Note: the PDK is modified. The flow below ran on ASAP7 with modified .lib files, in which the cells' delays, pin capacitances and power were randomly rescaled. The results are therefore not those of the original ASAP7. The other PDK files (.lef, .gds, wire RC) are unchanged.

<file path="src/rtl/ex_mem_skid.sv">
// EX/MEM boundary: two-entry skid buffer between execute and memory.
// Optional stall counter enabled by defining EXMEM_PERF_EN.
module ex_mem_skid #(
  parameter int WIDTH      = 32,
  parameter int REG_ADDR_W = 5
) (
  input  logic                  clk,
  input  logic                  rst_n,
  input  logic                  flush,
  input  logic                  ex_valid,
  output logic                  ex_ready,
  input  logic [WIDTH-1:0]      alu_result,
  input  logic                  alu_zero,
  input  logic [WIDTH-1:0]      rs2_data,
  input  logic [WIDTH-1:0]      pc_plus4,
  input  logic [REG_ADDR_W-1:0] rd_addr,
  input  logic                  reg_write,
  input  logic                  mem_read,
  input  logic                  mem_write,
  input  logic [1:0]            result_src,
  input  logic [2:0]            funct3,
  output logic                  mem_valid,
  input  logic                  mem_ready,
  output logic [WIDTH-1:0]      mem_alu_result,
  output logic                  mem_zero,
  output logic [WIDTH-1:0]      mem_rs2_data,
  output logic [WIDTH-1:0]      mem_pc_plus4,
  output logic [REG_ADDR_W-1:0] mem_rd_addr,
  output logic                  mem_reg_write,
  output logic                  mem_mem_read,
  output logic                  mem_mem_write,
  output logic [1:0]            mem_result_src,
  output logic [2:0]            mem_funct3,
  output logic                  mem_misaligned,
  output logic [31:0]           stall_cycles
);

  typedef struct packed {
    logic [WIDTH-1:0]      alu;
    logic                  zero;
    logic [WIDTH-1:0]      rs2;
    logic [WIDTH-1:0]      pc4;
    logic [REG_ADDR_W-1:0] rd;
    logic                  rw;
    logic                  mr;
    logic                  mw;
    logic [1:0]            src;
    logic [2:0]            f3;
    logic                  mis;
  } ent_t;

  ent_t head_q;
  ent_t skid_q;
  logic head_v;
  logic skid_v;
  ent_t in_e;
  logic mis;
  logic accept;
  logic pop;

  assign ex_ready  = !skid_v;
  assign mem_valid = head_v;
  assign accept    = ex_valid && !skid_v;
  assign pop       = head_v && mem_ready;

  // Bundle the incoming instruction and tag misaligned accesses.
  always_comb begin
    mis = 1'b0;
    unique case (1'b1)
      funct3[1:0] == 2'b01: mis = alu_result[0];
      funct3[1:0] == 2'b10: mis = |alu_result[1:0];
      default:              mis = 1'b0;
    endcase
    in_e      = '0;
    in_e.alu  = alu_result;
    in_e.zero = alu_zero;
    in_e.rs2  = rs2_data;
    in_e.pc4  = pc_plus4;
    in_e.rd   = rd_addr;
    in_e.rw   = reg_write;
    in_e.mr   = mem_read;
    in_e.mw   = mem_write;
    in_e.src  = result_src;
    in_e.f3   = funct3;
    in_e.mis  = (mem_read | mem_write) & mis;
  end

  // Head/skid update; flush kills valids but leaves data.
  always_ff @(posedge clk or negedge rst_n) begin
    if (!rst_n) begin
      head_v <= 1'b0;
      skid_v <= 1'b0;
      head_q <= '0;
      skid_q <= '0;
    end else if (flush) begin
      head_v <= 1'b0;
      skid_v <= 1'b0;
    end else if (pop && skid_v) begin
      head_q <= skid_q;
      skid_v <= accept;
      if (accept) begin
        skid_q <= in_e;
      end
    end else if (pop) begin
      head_v <= accept;
      if (accept) begin
        head_q <= in_e;
      end
    end else if (!head_v) begin
      head_v <= accept;
      if (accept) begin
        head_q <= in_e;
      end
    end else if (accept) begin
      skid_v <= 1'b1;
      skid_q <= in_e;
    end
  end

  assign mem_alu_result = head_q.alu;
  assign mem_zero       = head_q.zero;
  assign mem_rs2_data   = head_q.rs2;
  assign mem_pc_plus4   = head_q.pc4;
  assign mem_rd_addr    = head_q.rd;
  assign mem_reg_write  = head_q.rw;
  assign mem_mem_read   = head_q.mr;
  assign mem_mem_write  = head_q.mw;
  assign mem_result_src = head_q.src;
  assign mem_funct3     = head_q.f3;
  assign mem_misaligned = head_q.mis;

`ifdef EXMEM_PERF_EN
  logic [31:0] stall_q;

  // Saturating count of cycles the head waits on memory.
  always_ff @(posedge clk or negedge rst_n) begin
    if (!rst_n) begin
      stall_q <= '0;
    end else if (head_v && !mem_ready && stall_q != '1) begin
      stall_q <= stall_q + 32'd1;
    end
  end

  assign stall_cycles = stall_q;
`else
  assign stall_cycles = '0;
`endif

endmodule

</file>
<file path="config.mk">
export PLATFORM = asap7
export DESIGN_NAME = ex_mem_skid
export DESIGN_NICKNAME = d
export VERILOG_FILES = /design/src/rtl/ex_mem_skid.sv
export SDC_FILE = /design/constraint.sdc
export NUM_CORES = 1
export LEC_CHECK = 0
export BC_NLDM_LIB_FILES = /design/modified/asap7sc7p5t_AO_RVT_FF_nldm_211120.lib /design/modified/asap7sc7p5t_INVBUF_RVT_FF_nldm_220122.lib /design/modified/asap7sc7p5t_OA_RVT_FF_nldm_211120.lib /design/modified/asap7sc7p5t_SIMPLE_RVT_FF_nldm_211120.lib /design/modified/asap7sc7p5t_SEQ_RVT_FF_nldm_220123.lib
export BUFFER_PORTS_ARGS = -buffer_cell BUFx2_ASAP7_75t_R
export CORE_MARGIN = 2
export CORE_UTILIZATION = 50
export CORNER = BC
export CTS_CLUSTER_SIZE = 8
export DETAILED_ROUTE_END_ITERATION = 8
export PLACE_DENSITY = 0.82
export REMOVE_ABC_BUFFERS = 1
export SLEW_MARGIN = 25
export SYNTH_ARGS = -nofsm -noshare
export SYNTH_HDL_FRONTEND = slang
export SYNTH_SLANG_ARGS = --single-unit
</file>
<file path="constraint.sdc">
# times in ps, capacitances in fF
create_clock -name clk -period 190 [get_ports clk]
set_input_delay 19 -clock clk [delete_from_list [all_inputs] [get_ports clk]]
set_output_delay 19 -clock clk [all_outputs]
set_load 2 [all_outputs]
</file>
<file path="asap7_excerpts/config.mk">
# Excerpt of asap7/config.mk
# The design's config.mk overrides what is set with ?=.
export DONT_USE_CELLS          = *x1p*_ASAP7* *xp*_ASAP7*
export DONT_USE_CELLS          += SDF* ICG*
export IO_PLACER_H             ?= M4
export IO_PLACER_V             ?= M5
export PLACE_DENSITY ?= 0.60
export MIN_ROUTING_LAYER       ?= M2
export MIN_CLK_ROUTING_LAYER   ?= M4
export MAX_ROUTING_LAYER       ?= M7
</file>
<file path="asap7_excerpts/tech.lef">
# Excerpt of asap7/lef/asap7_tech_1x_201209.lef
LAYER M1
  TYPE ROUTING ;
  DIRECTION VERTICAL ;
  PITCH 0.036 ;
  WIDTH 0.018 ;
END M1
LAYER M2
  TYPE ROUTING ;
  DIRECTION HORIZONTAL ;
  WIDTH 0.018 ;
  PITCH 0.045 0.036 ;
END M2
LAYER M3
  TYPE ROUTING ;
  DIRECTION VERTICAL ;
  PITCH 0.036 ;
  WIDTH 0.018 ;
END M3
LAYER M4
  TYPE ROUTING ;
  DIRECTION HORIZONTAL ;
  PITCH 0.048 ;
  WIDTH 0.024 ;
END M4
LAYER M5
  TYPE ROUTING ;
  DIRECTION VERTICAL ;
  PITCH 0.048 ;
  WIDTH 0.024 ;
END M5
LAYER M6
  TYPE ROUTING ;
  DIRECTION HORIZONTAL ;
  PITCH 0.064 ;
  WIDTH 0.032 ;
END M6
LAYER M7
  TYPE ROUTING ;
  DIRECTION VERTICAL ;
  PITCH 0.064 ;
  WIDTH 0.032 ;
  TYPE ROUTING ;
  DIRECTION VERTICAL ;
END M7
# Excerpt of asap7/lef/asap7sc7p5t_28_R_1x_220121a.lef
SITE asap7sc7p5t
  CLASS CORE ;
  SIZE 0.054 BY 0.270 ;
END asap7sc7p5t
</file>
<file path="asap7_excerpts/setRC.tcl">
# Excerpt of asap7/setRC.tcl
# Resistance in kohm and capacitance in fF, per um of wire. Final timing uses extracted values instead.
set_layer_rc -layer M2 -resistance 4.62311E-02 -capacitance 1.84542E-01
set_layer_rc -layer M3 -resistance 3.63251E-02 -capacitance 1.53955E-01
set_layer_rc -layer M4 -resistance 2.03083E-02 -capacitance 1.89434E-01
set_layer_rc -layer M5 -resistance 1.93005E-02 -capacitance 1.71593E-01
set_layer_rc -layer M6 -resistance 1.18619E-02 -capacitance 1.76146E-01
set_layer_rc -layer M7 -resistance 1.25311E-02 -capacitance 1.47030E-01
set_wire_rc -signal -resistance 3.23151E-02 -capacitance 1.73323E-01
set_wire_rc -clock -resistance 5.13971E-02 -capacitance 1.44549E-01
</file>
<file path="asap7_excerpts/modified/cells.lib">
/* modified .lib: these are not the original PDK's values */
/* An excerpt, not the whole library; the values are the modified ones that the flow read. It holds,
   for a selection of cell families, the type with the most instances after synthesis of the first
   run. It also covers part of the worst setup path after synthesis of the first run. Delay tables
   are given for some arcs of that path, cut to the rows and columns near its slews and loads. The
   other tables are samples, cut to their first index points. Units and nominal conditions, the same
   in each file, are given once. Everything else is left out. */
/* /design/modified/asap7sc7p5t_AO_RVT_FF_nldm_211120.lib (modified) */
library (asap7sc7p5t_AO_RVT_FF_nldm_211120) {
  delay_model : table_lookup;
  capacitive_load_unit (1,ff);
  leakage_power_unit : "1pW";
  time_unit : "1ps";
  voltage_unit : "1V";
  nom_voltage : 0.77;
  lu_table_template (delay_template_7x7_x1) {
    variable_1 : input_net_transition;
    variable_2 : total_output_net_capacitance;
  }
  power_lut_template (power_template_7x7_x1) {
    variable_1 : input_transition_time;
    variable_2 : total_output_net_capacitance;
  }
  cell (AO21x1_ASAP7_75t_R) {
    area : 0.08748;
    leakage_power () {
      value : 118.922;
    }
    pin (Y) {
      direction : output;
      function : "(A1 * A2) + (B)";
      timing () {
        related_pin : "A2";
        timing_sense : positive_unate;
        timing_type : combinational;
        cell_rise (delay_template_7x7_x1) {
          index_1 ("10, 20");
          index_2 ("0.72, 1.44");
          values ( \
            "11.0184, 12.8322", \
            "12.7546, 14.6129" \
          );
        }
      }
      internal_power () {
        related_pin : "B";
        when : "(!A1 * !A2)";
        rise_power (power_template_7x7_x1) {
          index_1 ("5, 10");
          index_2 ("0.72, 1.44");
          values ( \
            "0.105879, 0.11086", \
            "0.100795, 0.104893" \
          );
        }
      }
    }
    pin (A1) {
      direction : input;
      capacitance : 0.396805;
      rise_capacitance : 0.396805;
      fall_capacitance : 0.391422;
    }
    pin (A2) {
      direction : input;
      capacitance : 0.405871;
      rise_capacitance : 0.405871;
      fall_capacitance : 0.405761;
    }
    pin (B) {
      direction : input;
      capacitance : 0.406056;
      rise_capacitance : 0.401164;
      fall_capacitance : 0.406056;
    }
  }
}
/* /design/modified/asap7sc7p5t_INVBUF_RVT_FF_nldm_220122.lib (modified) */
library (asap7sc7p5t_INVBUF_RVT_FF_nldm_211120) {
  lu_table_template (delay_template_7x7_x1) {
    variable_1 : input_net_transition;
    variable_2 : total_output_net_capacitance;
  }
  power_lut_template (power_template_7x7_x1) {
    variable_1 : input_transition_time;
    variable_2 : total_output_net_capacitance;
  }
  cell (BUFx2_ASAP7_75t_R) {
    area : 0.0729;
    leakage_power () {
      value : 82.6297;
    }
    pin (Y) {
      direction : output;
      function : "A";
      timing () {
        related_pin : "A";
        timing_sense : positive_unate;
        timing_type : combinational;
        cell_rise (delay_template_7x7_x1) {
          index_1 ("5, 10, 20, 40");
          index_2 ("1.44, 2.88, 5.76");
          values ( \
            "12.063, 14.2371, 18.0921", \
            "13.5125, 15.681, 19.5384", \
            "16.0812, 18.2362, 22.0838", \
            "19.5686, 21.793, 25.6533" \
          );
        }
      }
      internal_power () {
        related_pin : "A";
        rise_power (power_template_7x7_x1) {
          index_1 ("5, 10");
          index_2 ("1.44, 2.88");
          values ( \
            "0.157715, 0.164912", \
            "0.152994, 0.159261" \
          );
        }
      }
    }
    pin (A) {
      direction : input;
      capacitance : 0.490486;
      rise_capacitance : 0.490486;
      fall_capacitance : 0.4902;
    }
  }
  cell (INVx1_ASAP7_75t_R) {
    area : 0.04374;
    leakage_power () {
      value : 35.8778;
    }
    pin (Y) {
      direction : output;
      function : "!A";
    }
    pin (A) {
      direction : input;
      capacitance : 0.512787;
      rise_capacitance : 0.512759;
      fall_capacitance : 0.512787;
    }
  }
  cell (INVx2_ASAP7_75t_R) {
    area : 0.05832;
    pin (Y) {
      direction : output;
      function : "!A";
      timing () {
        related_pin : "A";
        timing_sense : negative_unate;
        timing_type : combinational;
        cell_rise (delay_template_7x7_x1) {
          index_1 ("10, 20, 40");
          index_2 ("2.88, 5.76");
          values ( \
            "8.1881, 11.8372", \
            "10.8124, 15.2053", \
            "14.3531, 20.3137" \
          );
        }
      }
    }
    pin (A) {
      direction : input;
      capacitance : 0.990337;
      rise_capacitance : 0.989618;
      fall_capacitance : 0.990337;
    }
  }
}
/* /design/modified/asap7sc7p5t_OA_RVT_FF_nldm_211120.lib (modified) */
library (asap7sc7p5t_OA_RVT_FF_nldm_211120) {
  lu_table_template (delay_template_7x7_x1) {
    variable_1 : input_net_transition;
    variable_2 : total_output_net_capacitance;
  }
  cell (OA21x2_ASAP7_75t_R) {
    area : 0.10206;
    leakage_power () {
      value : 177.589;
    }
    pin (Y) {
      direction : output;
      function : "(A1 * B) + (A2 * B)";
      timing () {
        related_pin : "A1";
        timing_sense : positive_unate;
        timing_type : combinational;
        cell_rise (delay_template_7x7_x1) {
          index_1 ("5, 10");
          index_2 ("1.44, 2.88");
          values ( \
            "14.0443, 16.3166", \
            "15.3566, 17.6295" \
          );
        }
      }
    }
    pin (A1) {
      direction : input;
      capacitance : 0.537971;
      rise_capacitance : 0.530804;
      fall_capacitance : 0.537971;
    }
    pin (A2) {
      direction : input;
      capacitance : 0.564186;
      rise_capacitance : 0.564186;
      fall_capacitance : 0.564126;
    }
    pin (B) {
      direction : input;
      capacitance : 0.553599;
      rise_capacitance : 0.553599;
      fall_capacitance : 0.547449;
    }
  }
}
/* /design/modified/asap7sc7p5t_SIMPLE_RVT_FF_nldm_211120.lib (modified) */
library (asap7sc7p5t_SIMPLE_RVT_FF_nldm_250407) {
  lu_table_template (delay_template_7x7) {
    variable_1 : input_net_transition;
    variable_2 : total_output_net_capacitance;
  }
  cell (AND4x1_ASAP7_75t_R) {
    area : 0.10206;
    cell_leakage_power : 52.3301;
    leakage_power () {
      value : 52.3301;
    }
    pin (Y) {
      direction : output;
      function : "(A * B * C * D)";
    }
    pin (A) {
      direction : input;
      capacitance : 0.506344;
      rise_capacitance : 0.505419;
      fall_capacitance : 0.506344;
    }
    pin (B) {
      direction : input;
      capacitance : 0.472671;
      rise_capacitance : 0.472671;
      fall_capacitance : 0.464553;
    }
    pin (C) {
      direction : input;
      capacitance : 0.471325;
      rise_capacitance : 0.471325;
      fall_capacitance : 0.462487;
    }
    pin (D) {
      direction : input;
      capacitance : 0.485143;
      rise_capacitance : 0.485143;
      fall_capacitance : 0.475743;
    }
  }
  cell (AND5x2_ASAP7_75t_R) {
    area : 0.2916;
    pin (Y) {
      direction : output;
      function : "(A * B * C * D * E)";
      timing () {
        related_pin : "B";
        timing_sense : positive_unate;
        timing_type : combinational;
        cell_rise (delay_template_7x7) {
          index_1 ("5, 10, 20");
          index_2 ("5.76, 11.52");
          values ( \
            "38.0353, 48.7576", \
            "39.3266, 50.024", \
            "41.7803, 52.4797" \
          );
        }
      }
    }
    pin (A) {
      direction : input;
      capacitance : 0.836705;
      rise_capacitance : 0.834126;
      fall_capacitance : 0.836705;
    }
    pin (B) {
      direction : input;
      capacitance : 0.799722;
      rise_capacitance : 0.799722;
      fall_capacitance : 0.775844;
    }
    pin (C) {
      direction : input;
      capacitance : 0.8242;
      rise_capacitance : 0.8242;
      fall_capacitance : 0.800115;
    }
    pin (D) {
      direction : input;
      capacitance : 0.798559;
      rise_capacitance : 0.798559;
      fall_capacitance : 0.771733;
    }
    pin (E) {
      direction : input;
      capacitance : 0.789535;
      rise_capacitance : 0.789535;
      fall_capacitance : 0.762679;
    }
  }
  cell (NAND2x1_ASAP7_75t_R) {
    area : 0.08748;
    cell_leakage_power : 92.739;
    leakage_power () {
      value : 92.739;
    }
    pin (Y) {
      direction : output;
      function : "(!A) + (!B)";
      timing () {
        related_pin : "A";
        timing_sense : negative_unate;
        timing_type : combinational;
        cell_rise (delay_template_7x7) {
          index_1 ("5, 10");
          index_2 ("0.72, 1.44, 2.88");
          values ( \
            "7.13454, 8.97662, 12.5574", \
            "8.64246, 10.4955, 14.1007" \
          );
        }
      }
    }
    pin (A) {
      direction : input;
      capacitance : 0.852394;
      rise_capacitance : 0.852394;
      fall_capacitance : 0.825795;
    }
    pin (B) {
      direction : input;
      capacitance : 0.853634;
      rise_capacitance : 0.852363;
      fall_capacitance : 0.853634;
    }
  }
  cell (NOR2x1_ASAP7_75t_R) {
    area : 0.08748;
    cell_leakage_power : 46.7904;
    leakage_power () {
      value : 46.7904;
    }
    pin (Y) {
      direction : output;
      function : "(!A * !B)";
      timing () {
        related_pin : "A";
        timing_sense : negative_unate;
        timing_type : combinational;
        cell_rise (delay_template_7x7) {
          index_1 ("5, 10, 20");
          index_2 ("0.72, 1.44, 2.88");
          values ( \
            "8.64918, 11.0573, 15.7671", \
            "10.2028, 12.6877, 17.4211", \
            "12.2043, 15.167, 20.4266" \
          );
        }
      }
    }
    pin (A) {
      direction : input;
      capacitance : 0.773502;
      rise_capacitance : 0.747452;
      fall_capacitance : 0.773502;
    }
    pin (B) {
      direction : input;
      capacitance : 0.783975;
      rise_capacitance : 0.783975;
      fall_capacitance : 0.782583;
    }
  }
  cell (OR3x1_ASAP7_75t_R) {
    area : 0.08748;
    cell_leakage_power : 122.315;
    leakage_power () {
      value : 122.315;
    }
    pin (Y) {
      direction : output;
      function : "(A) + (B) + (C)";
      timing () {
        related_pin : "A";
        timing_sense : positive_unate;
        timing_type : combinational;
        cell_rise (delay_template_7x7) {
          index_1 ("5, 10, 20");
          index_2 ("0.72, 1.44, 2.88");
          values ( \
            "9.78582, 11.8248, 15.6465", \
            "11.1644, 13.2059, 17.0349", \
            "13.0473, 15.1183, 18.9997" \
          );
        }
      }
    }
    pin (A) {
      direction : input;
      capacitance : 0.62101;
      rise_capacitance : 0.62101;
      fall_capacitance : 0.619844;
    }
    pin (B) {
      direction : input;
      capacitance : 0.582528;
      rise_capacitance : 0.571387;
      fall_capacitance : 0.582528;
    }
    pin (C) {
      direction : input;
      capacitance : 0.613955;
      rise_capacitance : 0.601505;
      fall_capacitance : 0.613955;
    }
  }
  cell (TIEHIx1_ASAP7_75t_R) {
    area : 0.04374;
    cell_leakage_power : 0.812955;
    leakage_power () {
      value : 0.812955;
    }
    pin (H) {
      direction : output;
      function : "1";
    }
  }
  cell (XOR2x2_ASAP7_75t_R) {
    area : 0.16038;
    cell_leakage_power : 203.459;
    leakage_power () {
      value : 203.459;
    }
    pin (Y) {
      direction : output;
      function : "(A * !B) + (!A * B)";
      timing () {
        related_pin : "A";
        timing_sense : non_unate;
        timing_type : combinational;
        cell_rise (delay_template_7x7) {
          index_1 ("5, 10");
          index_2 ("1.44, 2.88");
          values ( \
            "21.3585, 23.7489", \
            "22.7152, 25.1094" \
          );
        }
      }
    }
    pin (A) {
      direction : input;
      capacitance : 0.677162;
      rise_capacitance : 0.624729;
      fall_capacitance : 0.677162;
    }
    pin (B) {
      direction : input;
      capacitance : 0.735583;
      rise_capacitance : 0.735583;
      fall_capacitance : 0.731136;
    }
  }
}
/* /design/modified/asap7sc7p5t_SEQ_RVT_FF_nldm_220123.lib (modified) */
library (asap7sc7p5t_SEQ_RVT_FF_nldm_220123) {
  lu_table_template (delay_template_7x7) {
    variable_1 : input_net_transition;
    variable_2 : total_output_net_capacitance;
  }
  power_lut_template (passive_power_template_7x1) {
    variable_1 : input_transition_time;
  }
  cell (DFFASRHQNx1_ASAP7_75t_R) {
    area : 0.37908;
    leakage_power () {
      value : 306.98;
    }
    pin (QN) {
      direction : output;
      function : "IQN";
      timing () {
        related_pin : "CLK";
        timing_sense : non_unate;
        timing_type : rising_edge;
        cell_fall (delay_template_7x7) {
          index_1 ("5, 10");
          index_2 ("2.88, 5.76");
          values ( \
            "35.0675, 42.2924", \
            "36.2209, 43.4437" \
          );
        }
      }
    }
    pin (CLK) {
      direction : input;
      capacitance : 0.347175;
      rise_capacitance : 0.347175;
      fall_capacitance : 0.347041;
      internal_power () {
        when : "(!D * !RESETN * !SETN * !QN)";
        rise_power (passive_power_template_7x1) {
          index_1 ("5, 10");
          values ( \
            "0.31443, 0.30988" \
          );
        }
      }
    }
    pin (D) {
      direction : input;
      capacitance : 0.430166;
      rise_capacitance : 0.430166;
      fall_capacitance : 0.428153;
    }
    pin (RESETN) {
      direction : input;
      capacitance : 0.554007;
      rise_capacitance : 0.554007;
      fall_capacitance : 0.552209;
    }
    pin (SETN) {
      direction : input;
      capacitance : 0.803477;
      rise_capacitance : 0.801856;
      fall_capacitance : 0.803477;
    }
    ff (IQN,IQNN) {
      clear : "!SETN";
      clocked_on : "CLK";
      next_state : "!D";
      preset : "!RESETN";
    }
  }
}
</file>
# results with the modified .lib
## Word level (Yosys, flattened, before mapping)

Index checks and enable logic that the tools add are counted.

- Add/sub/neg operators: 0
- $mul: 0
- Divide/modulo/power cells: 0
- $lt $le $gt $ge: 0
- Equal/unequal tests: 6
- Shift operators: 0
- Mux-type cells: 18
- Bitwise operators: 3
- Reduce and logical (&&, ||, !) cells: 11

Operators by type and width:

| kind | number |
|---|---|
| 111-bit two-way mux | 8 |
| 1-bit two-way mux | 9 |
| 3-bit AND reduction | 2 |
| 3-bit nonzero test | 2 |
| 1-bit logical AND | 3 |
| 3-bit by 1-bit != test with 1-bit output, second input constant | 1 |
| 3-bit by 2-bit != test with 1-bit output, second input constant | 1 |
| 2-bit by 1-bit equality test with 1-bit output, second input constant | 1 |
| 2-bit equality test, second input constant | 1 |
| 2-bit by 1-bit != test with 1-bit output, second input constant | 1 |
| 2-bit != test, second input constant | 1 |
| 1-bit one-hot mux with 2 select lines | 1 |
| 2-bit AND reduction | 1 |
| 2-bit nonzero test | 1 |
| 2-bit OR reduction | 1 |
| 1-bit bitwise AND | 1 |
| 1-bit zero test | 1 |
| 1-bit inverter | 1 |
| 1-bit bitwise OR | 1 |

- Bits in registers: 224
- Latch bits: 0
- Bits in writable memories: 0
- Bits in read-only memories: 0
- Word-level logic and storage cells: 62
- Memories: 0

## Longest topological paths before layout

Gate-level depths: netlist of the first run.

- Word-level depth: 7
- Depth in mapped cells: 7
- Depth with buffers taken out: 4

## Worst setup path after synthesis of the first run

OpenSTA, ideal clock, no wires.

- Path kind: flip-flop to flip-flop
- Start: reg head_v (netlist: mem_valid)
- End: reg skid_q[100] (netlist bit)
- Library setup time: 10.9 ps
- Arrival time: 148.1 ps
- Slack: 31.1 ps
- Stages on the path, launching flop included: 7
- Period minus slack after synthesis: 158.9 ps
- Path through: DFFASRHQNx1 > INVx2 > AND5x2 > BUFx2 > BUFx2 > AO21x1 > BUFx2

- Word-level cells in the longest chain between the ends: 4
- Elaborated cells on any way between the ends: 6
- Those cells by class: eq/ne: 1; mux: 1; reduce/logical: 4

Ends and longest elaborated chain:

| item | RTL line | source |
|---|---|---|
| from (decl) | 54 | `logic head_v;` |
| from (signal assigned) | 105 | `head_v <= accept;` |
| from (signal assigned) | 110 | `head_v <= accept;` |
| 1-bit logical AND | 64 | `assign pop = head_v && mem_ready;` |
| 1-bit logical AND | 98 | `end else if (pop && skid_v) begin` |
| 2-bit by 1-bit != test with 1-bit output (no line) or 2-bit nonzero test (tied branches) | n/a |  |
| 3-bit AND reduction (no line) | n/a |  |
| to (signal assigned) | 102 | `skid_q <= in_e;` |
| to (signal assigned) | 116 | `skid_q <= in_e;` |
| to (decl) | 53 | `ent_t skid_q;` |

Parallel ways exist; a longest one is shown, timed or not.
A chain may end at the register's enable or synchronous reset.

## Worst setup path after layout of the first run

- Start: reg head_v (netlist: mem_valid)
- End: reg skid_q[23] (netlist bit)

The elaborated chain is that of the path after synthesis.

## Use of the excerpt's cells after synthesis of the first run

Instances and area:

| cell | number | total area (µm²) |
|---|---|---|
| BUFx2 | 244 | 17.788 |
| DFFASRHQNx1 | 224 | 84.914 |
| AO21x1 | 224 | 19.596 |
| INVx1 | 224 | 9.798 |
| NOR2x1 | 112 | 9.798 |
| OA21x2 | 111 | 11.329 |
| AND4x1 | 110 | 11.227 |
| NAND2x1 | 2 | 0.175 |
| OR3x1 | 2 | 0.175 |
| INVx2 | 2 | 0.117 |
| AND5x2 | 1 | 0.292 |
| XOR2x2 | 1 | 0.160 |
| TIEHIx1 | 1 | 0.044 |
| types not in the excerpt (9) | 127 | 15.047 |
| total | 1385 | 180.457 |

## Slew, load and delay along the worst setup path after synthesis of the first run

OpenSTA, ideal clock, no wires.

- Path kind: flip-flop to flip-flop
- Launch clock arrival: 0.0 ps

Arcs:

| cell | timing arc | edges | input slew (ps) | output load (fF) | cell delay (ps) |
|---|---|---|---|---|---|
| DFFASRHQNx1 | CLK -> QN | rise -> fall | 0.0 | 3.84 | 36.3 |
| INVx2 | A -> Y | fall -> rise | 23.5 | 3.23 | 12.0 |
| AND5x2 | B -> Y | rise -> rise | 14.6 | 3.59 | 36.4 |
| BUFx2 | A -> Y | rise -> rise | 22.1 | 5.49 | 22.1 |
| BUFx2 | A -> Y | rise -> rise | 18.3 | 4.06 | 19.4 |
| AO21x1 | A2 -> Y | rise -> rise | 14.4 | 0.49 | 11.2 |
| BUFx2 | A -> Y | rise -> rise | 5.3 | 0.43 | 10.6 |

- Arrival time: 148.1 ps
- Data required time: 179.1 ps
- Slack: 31.1 ps

# results with the modified .lib
==> results.md, run 1 <==
* Status: finished, final reports clean
* Pleak at 139.0 nW
* TritonCTS clock tree: done
* First-pass GRT wire length at 7398 um
* GPL Wtd Cong at 0.5604
* RSZ-0062 raised after global routing: no
* Max-Cap Viols at 0
* Gr ovfl total at 0
* Die Span Y at 23.00 um
* Worst skew pair latency at 67 ps
* # port buffers at 227
* Adder-Cell Fraction of Synth Area at 0%
* Family with the most delay on the worst path: buffers and inverters
* Period minus WS final at 179.3 ps
* Finished Core Util at 67.45%
* Vias per cell at 6.730
* Synth top area cells: DFFASRHQNx1, AO21x1, BUFx2, AOI21x1, OA21x2
* Post-synthesis register bit count at 224
* Syn Area/Cell at 0.1303 um2
* Clk buf depth at 3
* Synth area leader: DFFASRHQNx1
* Pin count of the biggest net entering global routing at 68
* Max-slew violations at 0
* Max Fanout on Critical Path at 23
* CP Cell Sequence: INVx2, AND5x2, BUFx6f, BUFx3, NOR2x1, AO21x1, BUFx2
* Tot GR Track Use at 10.41%
* Startpoint Class: register
* Simple-Gate Fraction of Synth Area at 12.16%
* CTS Buf Count at 31
* Total power per unit cell area at 21500 nW/um2
* Hold Crit Class: primary input to register
* Wire length per cell at 2.168 um
* Share of the synthesized area in the top cell type at 47.06%
* Setup crit end kind: register
* Vias in the first global route at 14020
* Most frequent cells in the layout: BUFx2, AO21x1, DFFASRHQNx1, TIEHIx1, INVx1
* Die X at 23.00 um
* Inst Count DP at 1799
* Worst slew pin tran at 181.6 ps
* Commonest non-fill, non-tap cell in the layout: BUFx2
* Data required time of the critical path at 251 ps
* Fin crit share at 94.35%
* Final Setup Violations at 0
* Fin cells at 2288
* CP peak stage delay at 36 ps
* Post-Syn Area at 180.5 um2
* Seq/Total Area, Yosys at 47.06%
* Post-DP HPWL at 3019 um
* Largest family of logic cells by synthesized area: compound AO/OA/AOI/OAI gates
* Ant diodes at 0
* Total chip power at 5.107 mW
* DR pass1 iterations at 4
* Max IR drop VDD at 6.569 mV
* Core footprint at 352.1 um2
* WS Path Type: register to register
* Flop-to-flop setup slack at 11 ps
* Boundary pin count at 260
* CTS sink cnt at 224
* H-tree depth at 1
* Post-route DRC at 0
* Max_slew headroom at 43.24%
* WHS at 4.621 ps
* CP arrival at 240 ps
* Clk pin slew, worst setup/hold paths at 9 ps
* Compound-gate portion of the synthesized area at 24.65%
* Final net count at 2267
* CP max-delay cell: AND5x2
* Row cnt at 69
* Max Fclk at 5578 MHz
* Cells after synthesis at 1385
* Netlist cell types at 22
* Routed wire length at 4960 um
* Initial cell density of the core at 51.25%
* CP bufs+invs at 4
* Ys Warns at 1
* Post-DRT Antenna Nets at 0
* Syn-to-layout area delta at 31.61%
* Die footprint at 528.9 um2
* Layout cell share with drive strength beyond 1 at 41.12%
* Final Hold Viols at 0
* Root buffer cell: BUFx4
* Vias at 15400
* DR iter-0 viols at 330
* Xor and xnor fraction of the mapped netlist area at 0.08887%
* Post-Route Skew at 4.212 ps
-- stage by stage --
step	cell area, um2	TNS [ps]	setup slack (ps)
3_3_place_gp	198.6	0	26.81
3_5_place_dp	198.6	0	21.61
6_report	237.5	0	10.74
5_1_grt	237.5	0	2.344
2_1_floorplan	172.6	-103449	-763.1
4_1_cts	230.7	0	0.3570
-- layer usage --
| metal | wire [um] | GRT usage [%] | vias to the layer above |
|---|---|---|---|
| M1 | - | - | 5632 |
| M2 | 1517 | 22.26 | 8072 |
| M3 | 2546 | 22.39 | 1458 |
| M4 | 670 | 3.115 | 236 |
| M5 | 226 | 2.769 | 0 |
| M6 | 0 | 0 | 0 |
| M7 | 0 | 0 | - |
-- synth_stat cells --
cell type,n
OAI21x1,1
BUFx6f,8
INVx2,2
XOR2x2,1
NOR2x1,112
OA211x2,1
OR3x1,2
OA21x2,111
DFFASRHQNx1,224
NAND2x1,2
AO21x1,224
OR4x1,1
AND3x1,2
TIEHIx1,1
INVx1,224
OA221x2,1
BUFx2,244
TIELOx1,1
OA22x2,1
AOI21x1,111
AND5x2,1
AND4x1,110
-- cell type report --
cell class                 count  area (um2)
clock buffer                  31       5.205
fill                        1505       114.6
inverter                     226       9.929
multi-input combinational    681       66.66
sequential                   224       84.91
tap                          138       4.024
tie                          256       11.20
timing repair buffer         732       55.56
-- flip-flops by register name, indices dropped and copies added (netlist names), 2 cells and up --
register	count
mem_rd_addr	5
mem_pc_plus4	32
mem_alu_result	32
skid_q	111
mem_funct3	3
mem_result_src	2
mem_rs2_data	32
-- final timing paths --
path / start / end / cells after the start
min in group asynchronous: rst_n / skid_q[69]$_DFFE_PN0P_ / 5
worst min-delay path: alu_result[11] / mem_alu_result[11]$_DFFE_PN0P_ / 7
worst max-delay path: mem_valid$_DFFE_PN0P_ / skid_q[23]$_DFFE_PN0P_ / 7
max in group asynchronous: rst_n / skid_q[29]$_DFFE_PN0P_ / 5
worst min register to register: mem_pc_plus4[10]$_DFFE_PN0P_ / mem_pc_plus4[10]$_DFFE_PN0P_ / 2
worst max register to register: mem_valid$_DFFE_PN0P_ / skid_q[23]$_DFFE_PN0P_ / 7
-- where the power goes --
part           internal (mW)  switching (mW)  leakage (nW)  total (mW)
sequential              2.13           0.258          43.4        2.39
clock                  0.492           0.480          4.27       0.972
combinational          0.917           0.828          91.3        1.75
total                   3.54            1.57           139        5.11
-- repair_timing --
| item | CTS | global route |
|---|---|---|
| gates resized for setup | 4 | 5 |
| setup buffers | 1 | 3 |
| hold buffers | 367 | 86 |
| pin swaps | 0 | 0 |
| cloned | 0 | 1 |
| hold endpoints to repair | 317 | 163 |
| setup endpoints to repair | 1 | 24 |
-- cell families (layout without fill, tap and decap cells) --
kind of cell | after synthesis | in the layout
buffers and inverters | 478 | 989
AO/OA/AOI/OAI | 450 | 450
AND/OR/NAND/NOR | 230 | 230
flip-flops | 224 | 224
other | 2 | 256
XOR/XNOR | 1 | 1
-- tightest hold or removal path, stage by stage --
cell	delay (ps)
BUFx2	10
BUFx2	11
BUFx2	11
BUFx2	11
INVx1	4
AO21x1	10
AOI21x1	5
Note: power is estimated with default switching activity, not from simulation.
==> inputs of run 2 (changes only) <==
CELL_PAD_IN_SITES_DETAIL_PLACEMENT = 2   (was default)
CELL_PAD_IN_SITES_GLOBAL_PLACEMENT = 2   (was default)
CORE_UTILIZATION = 37   (was 50)
PLACE_DENSITY = 0.91   (was 0.82)
# results with the modified .lib
==> run 2 against run 1 <==
  * The flow now finishes with violations (hold timing, setup timing)
  * Sequential share of layout area decreased by 0.72 points
  * First-iteration DRC count increased by 3.0%
  * Via count is 5.7% higher
  * Largest power group unchanged
==> results.md, run 2 (synthesis results as in run 1) <==
* Root buffer cell: BUFx8
* Clock share of power at 27.9% (+8.9 points)
* Commonest non-fill, non-tap cell in the layout: BUFx2
* Routed wire length at 7273 um (+47%)
* WHS at -0.3254 ps (-4.947 ps)
* Worst slew pin tran at 143.3 ps (-38.34 ps)
* Pleak at 144.1 nW (+3.7%)
* Data required time of the critical path at 171 ps (-80 ps)
* Setup crit end kind: output pin
* Sw Share at 31.87% (+1.2 points)
* Vias per cell at 7.050 (+4.8%)
* CP Cell Sequence: INVx2, BUFx10, BUFx2
* Tot GR Track Use at 11.66% (+1.2 points)
* Fin cells at 2309 (+0.92%)
* Total power per unit cell area at 24470 nW/um2 (+14%)
* Final Hold Viols at 1 (+1)
* Post-Route Skew at 6.023 ps (+1.811 ps)
* Max-slew violations at 0 (unchanged)
* Core footprint at 481.8 um2 (+37%)
* Sequential power share at 41.0% (-5.8 points)
* Inst Count DP at 1834 (+1.9%)
* Wire length per cell at 3.150 um (+45%)
* Reg2reg path depth at 5 (-2)
* DR iter-0 viols at 340 (+3.0%)
* Startpoint Class: register
* TritonCTS clock tree: done
* DR pass1 iterations at 4 (unchanged)
* Most frequent cells in the layout: BUFx2, AO21x1, DFFASRHQNx1, TIEHIx1, INVx1
* Clk pin slew, worst setup/hold paths at 7 ps (-2 ps)
* Initial cell density of the core at 37.45% (-14 points)
* Family with the most delay on the worst path: buffers and inverters
* Fin crit share at 103.2% (+8.8 points)
* Finished Core Util at 50.31% (-17 points)
* Post-DP HPWL at 3677 um (+22%)
* Psw at 1.890 mW (+21%)
* Layout cell share with drive strength beyond 1 at 41.03% (-0.082 points)
* GPL Wtd Cong at 0.5431 (-3.1%)
* CTS Buf Count at 31 (unchanged)
* # port buffers at 227 (unchanged)
* Max_slew headroom at 55.22% (+12 points)
* Vias at 16280 (+5.7%)
* Clk buf depth at 3 (unchanged)
* Comb pwr share at 31.0% (-3.2 points)
* Post-route DRC at 0 (unchanged)
* Hold depth at 6 (-1)
* Ant diodes at 0 (unchanged)
* Flop-to-flop setup slack at 5 ps (-6 ps)
* Hold path startpoint: pc_plus4[4]
* Final net count at 2264 (-0.13%)
* Reg-to-Reg Start: skid_v$_DFFE_PN0P_
* CP peak stage delay at 36 ps (about the same)
* Max IR drop VDD at 12.65 mV (+93%)
* Period minus WS final at 196.0 ps (+16.74 ps)
* CP max-delay cell: DFFASRHQNx1
* CP bufs+invs at 3 (-1)
* Die Span Y at 26.08 um (+13%)
* Vias in the first global route at 15810 (+13%)
* Biggest register: skid_q
* Boundary pin count at 260 (unchanged)
* Row cnt at 81 (+17%)
* Die footprint at 680.4 um2 (+29%)
* Hold Crit Class: primary input to register
* CP arrival at 177 ps (-63 ps)
* Total chip power at 5.932 mW (+16%)
* First-pass GRT wire length at 10020 um (+35%)
* Worst r2r dst: mem_alu_result[27]$_DFFE_PN0P_
* Max Fclk at 5102 MHz (-8.5%)
* Hold path endpoint: mem_pc_plus4[4]$_DFFE_PN0P_
* Gr ovfl total at 0 (unchanged)
* WS Path Type: register to output pin
* Max Fanout on Critical Path at 70 (+200%)
* Cell-internal power at 4.042 mW (+14%)
* Final WS setup at -5.998 ps (-16.74 ps)
* Final Setup Violations at 1 (+1)
* Syn-to-layout area delta at 34.33%
* Failing checks: hold timing, setup timing
* Number of flip-flops in the largest register at 111 (unchanged)
* CTS sink cnt at 224 (unchanged)
* Post-DRT Antenna Nets at 0 (unchanged)
* Status: finished with violations
* H-tree depth at 1 (unchanged)
* Pin count of the biggest net entering global routing at 71 (+4.4%)
* Worst skew pair latency at 66 ps (about the same)
* Max-Cap Viols at 0 (unchanged)
* Die X at 26.08 um (+13%)
run 2: cell count changes in the layout (fill, tap and decap cells not counted), moves of 3 or more:
| cell | before | now |
|---|---|---|
| BUFx16f | 0 | 28 |
| BUFx2 | 678 | 666 |
| BUFx8 | 28 | 3 |
| BUFx4 | 4 | 1 |
| BUFx3 | 31 | 39 |
run 2: worst max-delay path by stage:
| stage | from | to | slack [ps] | cells after the start |
|---|---|---|---|---|
| finish | mem_valid$_DFFE_PN0P_ | mem_valid | -6 | 3 |
| floorplan | skid_v$_DFFE_PN0P_ | mem_misaligned$_DFFE_PN0P_ | -763 | 4 |
| global placement | skid_v$_DFFE_PN0P_ | mem_alu_result[10]$_DFFE_PN0P_ | 28 | 5 |
| global route | mem_valid$_DFFE_PN0P_ | mem_valid | -4 | 3 |
| detailed placement | skid_v$_DFFE_PN0P_ | mem_rs2_data[6]$_DFFE_PN0P_ | 24 | 5 |
| CTS | mem_valid$_DFFE_PN0P_ | mem_valid | 0.6 | 3 |
run 2: area by class of cell:
| type | count | area (um2) |
|---|---|---|
| inverters | 226 | 9.929 |
| multi-input cells | 681 | 66.66 |
| flip-flops and latches | 224 | 84.91 |
| repair buffers | 729 | 55.48 |
| well taps | 162 | 4.724 |
| clock buffers | 31 | 9.506 |
| fillers | 3333 | 239.4 |
| tie cells | 256 | 11.20 |
run 2: layer usage:
layer | routed length (um) | global-route usage, % | vias to the layer above
M7 | 0 | 0 | -
M6 | 0 | 0 | 0
M5 | 285 | 2.571 | 0
M4 | 625 | 2.823 | 230
M3 | 4096 | 27.69 | 1162
M2 | 2266 | 22.93 | 9261
M1 | - | - | 5626
run 2: stage by stage:
step	setup WS, ps	setup TNS, ps	hold slack (ps)	instance area, um2
detailed placement	24.02	0	28.09	200.4
CTS	0.5514	0	-19.97	237.1
global placement	28.20	0	28.11	200.4
finish	-5.998	-5.998	-0.3254	242.4
floorplan	-763.1	-103449	6.322	172.6
global route	-4.272	-4.272	-0.8141	242.4
run 2: timing repair:
| item | CTS | global route |
|---|---|---|
| endpoints found under the hold margin | 257 | 95 |
| setup buffers | 0 | 5 |
| endpoints found under the setup margin | 1 | 28 |
| hold buffers | 374 | 66 |
| resized for setup | 2 | 1 |
run 2: worst reg2reg max path, stage by stage (launching register included):
cell and delay (ps):
DFFASRHQNx1 36, INVx2 14, BUFx6f 20, AND4x1 89, AO21x1 12, AOI21x1 6
run 2: power groups by stage:
stage / combinational, mW / clock [mW] / sequential (mW)
floorplan: 1.01 / 0 / 2.36
global placement: 1.38 / 0 / 2.40
detailed placement: 1.41 / 0 / 2.42
CTS: 1.71 / 1.63 / 2.40
global route: 1.93 / 1.72 / 2.45
finish: 1.84 / 1.66 / 2.44
==> inputs of run 3 (changes only) <==
--- a/config.mk
+++ b/config.mk
@@ -14,2 +14,3 @@
 export CORNER = BC
+export CTS_CLUSTER_DIAMETER = 10
 export CTS_CLUSTER_SIZE = 8
==> constraint.sdc (replaced) <==
# times in ps, capacitances in fF
create_clock -name clk -period 190 [get_ports clk]
set_input_delay 38 -clock clk [delete_from_list [all_inputs] [get_ports clk]]
set_output_delay 38 -clock clk [all_outputs]
set_load 2 [all_outputs]
# results with the modified .lib
==> run 3 against run 2 <==
  * Routed wire length shrank 14%
  * Power shrank 5.9%
  * Cell area shrank 5.9%
  * First-iteration DRC count shrank 24%
  * Highest routed layer unchanged
  * Die area is the same
  * Sequential power is essentially flat
  * Critical path depth grew 2
  * Non-clock buffer count shrank 205
  * Combinational power shrank 16%
  * The run ends with setup timing unresolved
  * Flip-flop and latch count is the same
  * Count of clock-buffer cells in the layout is the same
  * Register-to-register slack lost 9 ps
==> results.md, run 3 (synthesis results as in run 1) <==
* Post-Route Skew at 7.849 ps (+1.826 ps)
* Crit. Startpoint: skid_v$_DFFE_PN0P_
* Vias per cell at 7.140 (+1.3%)
* GPL Wtd Cong at 0.5478 (+0.87%)
* Boundary pin count at 260 (unchanged)
* Commonest non-fill, non-tap cell in the layout: BUFx2
* CP bufs+invs at 2 (-1)
* CP arrival at 244 ps (+67 ps)
* Fin cells at 2104 (-8.9%)
* Root buffer cell: BUFx8
* Max Fclk at 5167 MHz (+1.3%)
* Number of flip-flops in the largest register at 111 (unchanged)
* Row cnt at 81 (unchanged)
* # port buffers at 227 (unchanged)
* Clk buf depth at 3 (unchanged)
* Placed Area at 201.0 um2 (+0.32%)
* Clk pin slew, worst setup/hold paths at 7 ps (about the same)
* CP max-delay cell: DFFASRHQNx1
* CTS Buf Count at 31 (unchanged)
* Post-route DRC at 0 (unchanged)
* Family with the most delay on the worst path: compound AO/OA/AOI/OAI gates
* CP Cell Sequence: INVx2, OAI21x1, BUFx6f, OA21x2, AOI21x1
* Fin crit share at 101.9% (-1.3 points)
* First-pass GRT wire length at 9196 um (-8.2%)
* Failing checks: setup timing
* RSZ-0062 raised after global routing: no
* CTS sink cnt at 224 (unchanged)
* Data required time of the critical path at 241 ps (+70 ps)
* Final Instance Area at 228.1 um2 (-5.9%)
* Ant diodes at 0 (unchanged)
* Die X at 26.08 um (unchanged)
* Most frequent cells in the layout: BUFx2, AO21x1, DFFASRHQNx1, TIEHIx1, INVx1
* Post-DRT Antenna Nets at 0 (unchanged)
* Final net count at 2059 (-9.1%)
* Max-slew violations at 0 (unchanged)
* Tot GR Track Use at 10.63% (-1.0 points)
* Finished Core Util at 47.33% (-3.0 points)
* Post-DP HPWL at 3650 um (-0.73%)
* Initial cell density of the core at 37.45% (unchanged)
* Max_slew headroom at 56.39% (+1.2 points)
* Multi-input gate area at 66.66 um2 (unchanged)
* Reg-to-Reg Start: skid_v$_DFFE_PN0P_
* FF/Latch Area at 84.91 um2 (unchanged)
* Vias in the first global route at 14930 (-5.5%)
* Worst slew pin tran at 139.5 ps (-3.746 ps)
* Max Fanout on Critical Path at 49 (-30%)
* TritonCTS clock tree: done
* Pleak at 136.9 nW (-5.0%)
* Total power per unit cell area at 24490 nW/um2 (about the same)
* Die Span Y at 26.08 um (unchanged)
* Max IR drop VDD at 10.02 mV (-21%)
* WS Path Type: register to register
* Status: finished with violations
* Final WS setup at -3.543 ps (+2.455 ps)
* Biggest register: skid_q
* Hold path startpoint: rs2_data[9]
* Core footprint at 481.8 um2 (unchanged)
* Wire length per cell at 2.960 um (-6.0%)
* Routed wire length at 6227 um (-14%)
* Inst Count DP at 1838 (+0.22%)
* Period minus WS final at 193.5 ps (-2.455 ps)
* DR pass1 iterations at 4 (unchanged)
* Setup crit end kind: register
* Max-Cap Viols at 0 (unchanged)
* Worst skew pair latency at 66 ps (about the same)
* Pin count of the biggest net entering global routing at 63 (-11%)
* H-tree depth at 1 (unchanged)
* Hold Crit Class: primary input to register
* Syn-to-layout area delta at 26.39%
* Final Hold Viols at 0 (-1)
* Layout fillers at 3216 (-3.5%)
* DR iter-0 viols at 259 (-24%)
* Startpoint Class: register
* Vias at 15020 (-7.7%)
* Die footprint at 680.4 um2 (unchanged)
* WHS at 4.391 ps (+4.717 ps)
* Gr ovfl total at 0 (unchanged)
* Dpl ws at 11.09 ps (-12.93 ps)
* Final Setup Violations at 13 (+12)
* CP peak stage delay at 39 ps (+3 ps)
* Flop-to-flop setup slack at -4 ps (-9 ps)
* Layout cell share with drive strength beyond 1 at 34.81% (-6.2 points)
-- run 3: final timing paths --
check                                                       to  cells past startpoint
worst max-delay path            mem_alu_result[22]$_DFFE_PN0P_                      5
worst min-delay path               mem_rs2_data[9]$_DFFE_PN0P_                      5
worst max register to register  mem_alu_result[22]$_DFFE_PN0P_                      5
worst min register to register     mem_pc_plus4[0]$_DFFE_PN0P_                      2
max in group asynchronous               skid_q[32]$_DFFE_PN0P_                      4
min in group asynchronous         mem_rs2_data[28]$_DFFE_PN0P_                      3
-- run 3: metrics by stage --
step,power (mW),setup TNS [ps]
5_1_grt,5.775,0
3_3_place_gp,3.778,0
2_1_floorplan,3.369,-103449
6_report,5.585,-23.95
4_1_cts,5.532,0
3_5_place_dp,3.826,0
-- run 3: what timing repair did --
item                       in CTS  in global routing
setup buffers                   1                  6
cloned                          1                  0
gates resized for setup         4                  0
hold buffers                  226                  1
hold endpoints to repair      264                  4
setup endpoints to repair       1                 63
pin swaps                       0                  1
-- run 3: cell type report --
class	instances	share of cell area (%)
Sequential cell	224	37.23
Multi-Input combinational cell	681	29.23
Timing Repair Buffer	524	18.04
Tie cell	256	4.910
Inverter	226	4.353
Clock buffer	31	4.168
Tap cell	162	2.071
-- run 3: where the power goes --
part / internal [mW] / total (mW) / switching [mW]
sequential: 2.14 / 2.42 / 0.284
combinational: 0.746 / 1.54 / 0.795
clock: 0.988 / 1.62 / 0.635
total: 3.87 / 5.58 / 1.71
-- run 3: worst min-delay path, delay by kind of cell --
family	cells	cell delay, ps
buffers and inverters	3	26
AOI/OAI and AO/OA	2	14
-- run 3: layer usage --
layer  GRT usage, %  routed length [um]
M7                0                   0
M2            21.94                2095
M4            2.727                 611
M6                0                   0
M3            24.11                3255
M5            2.600                 265
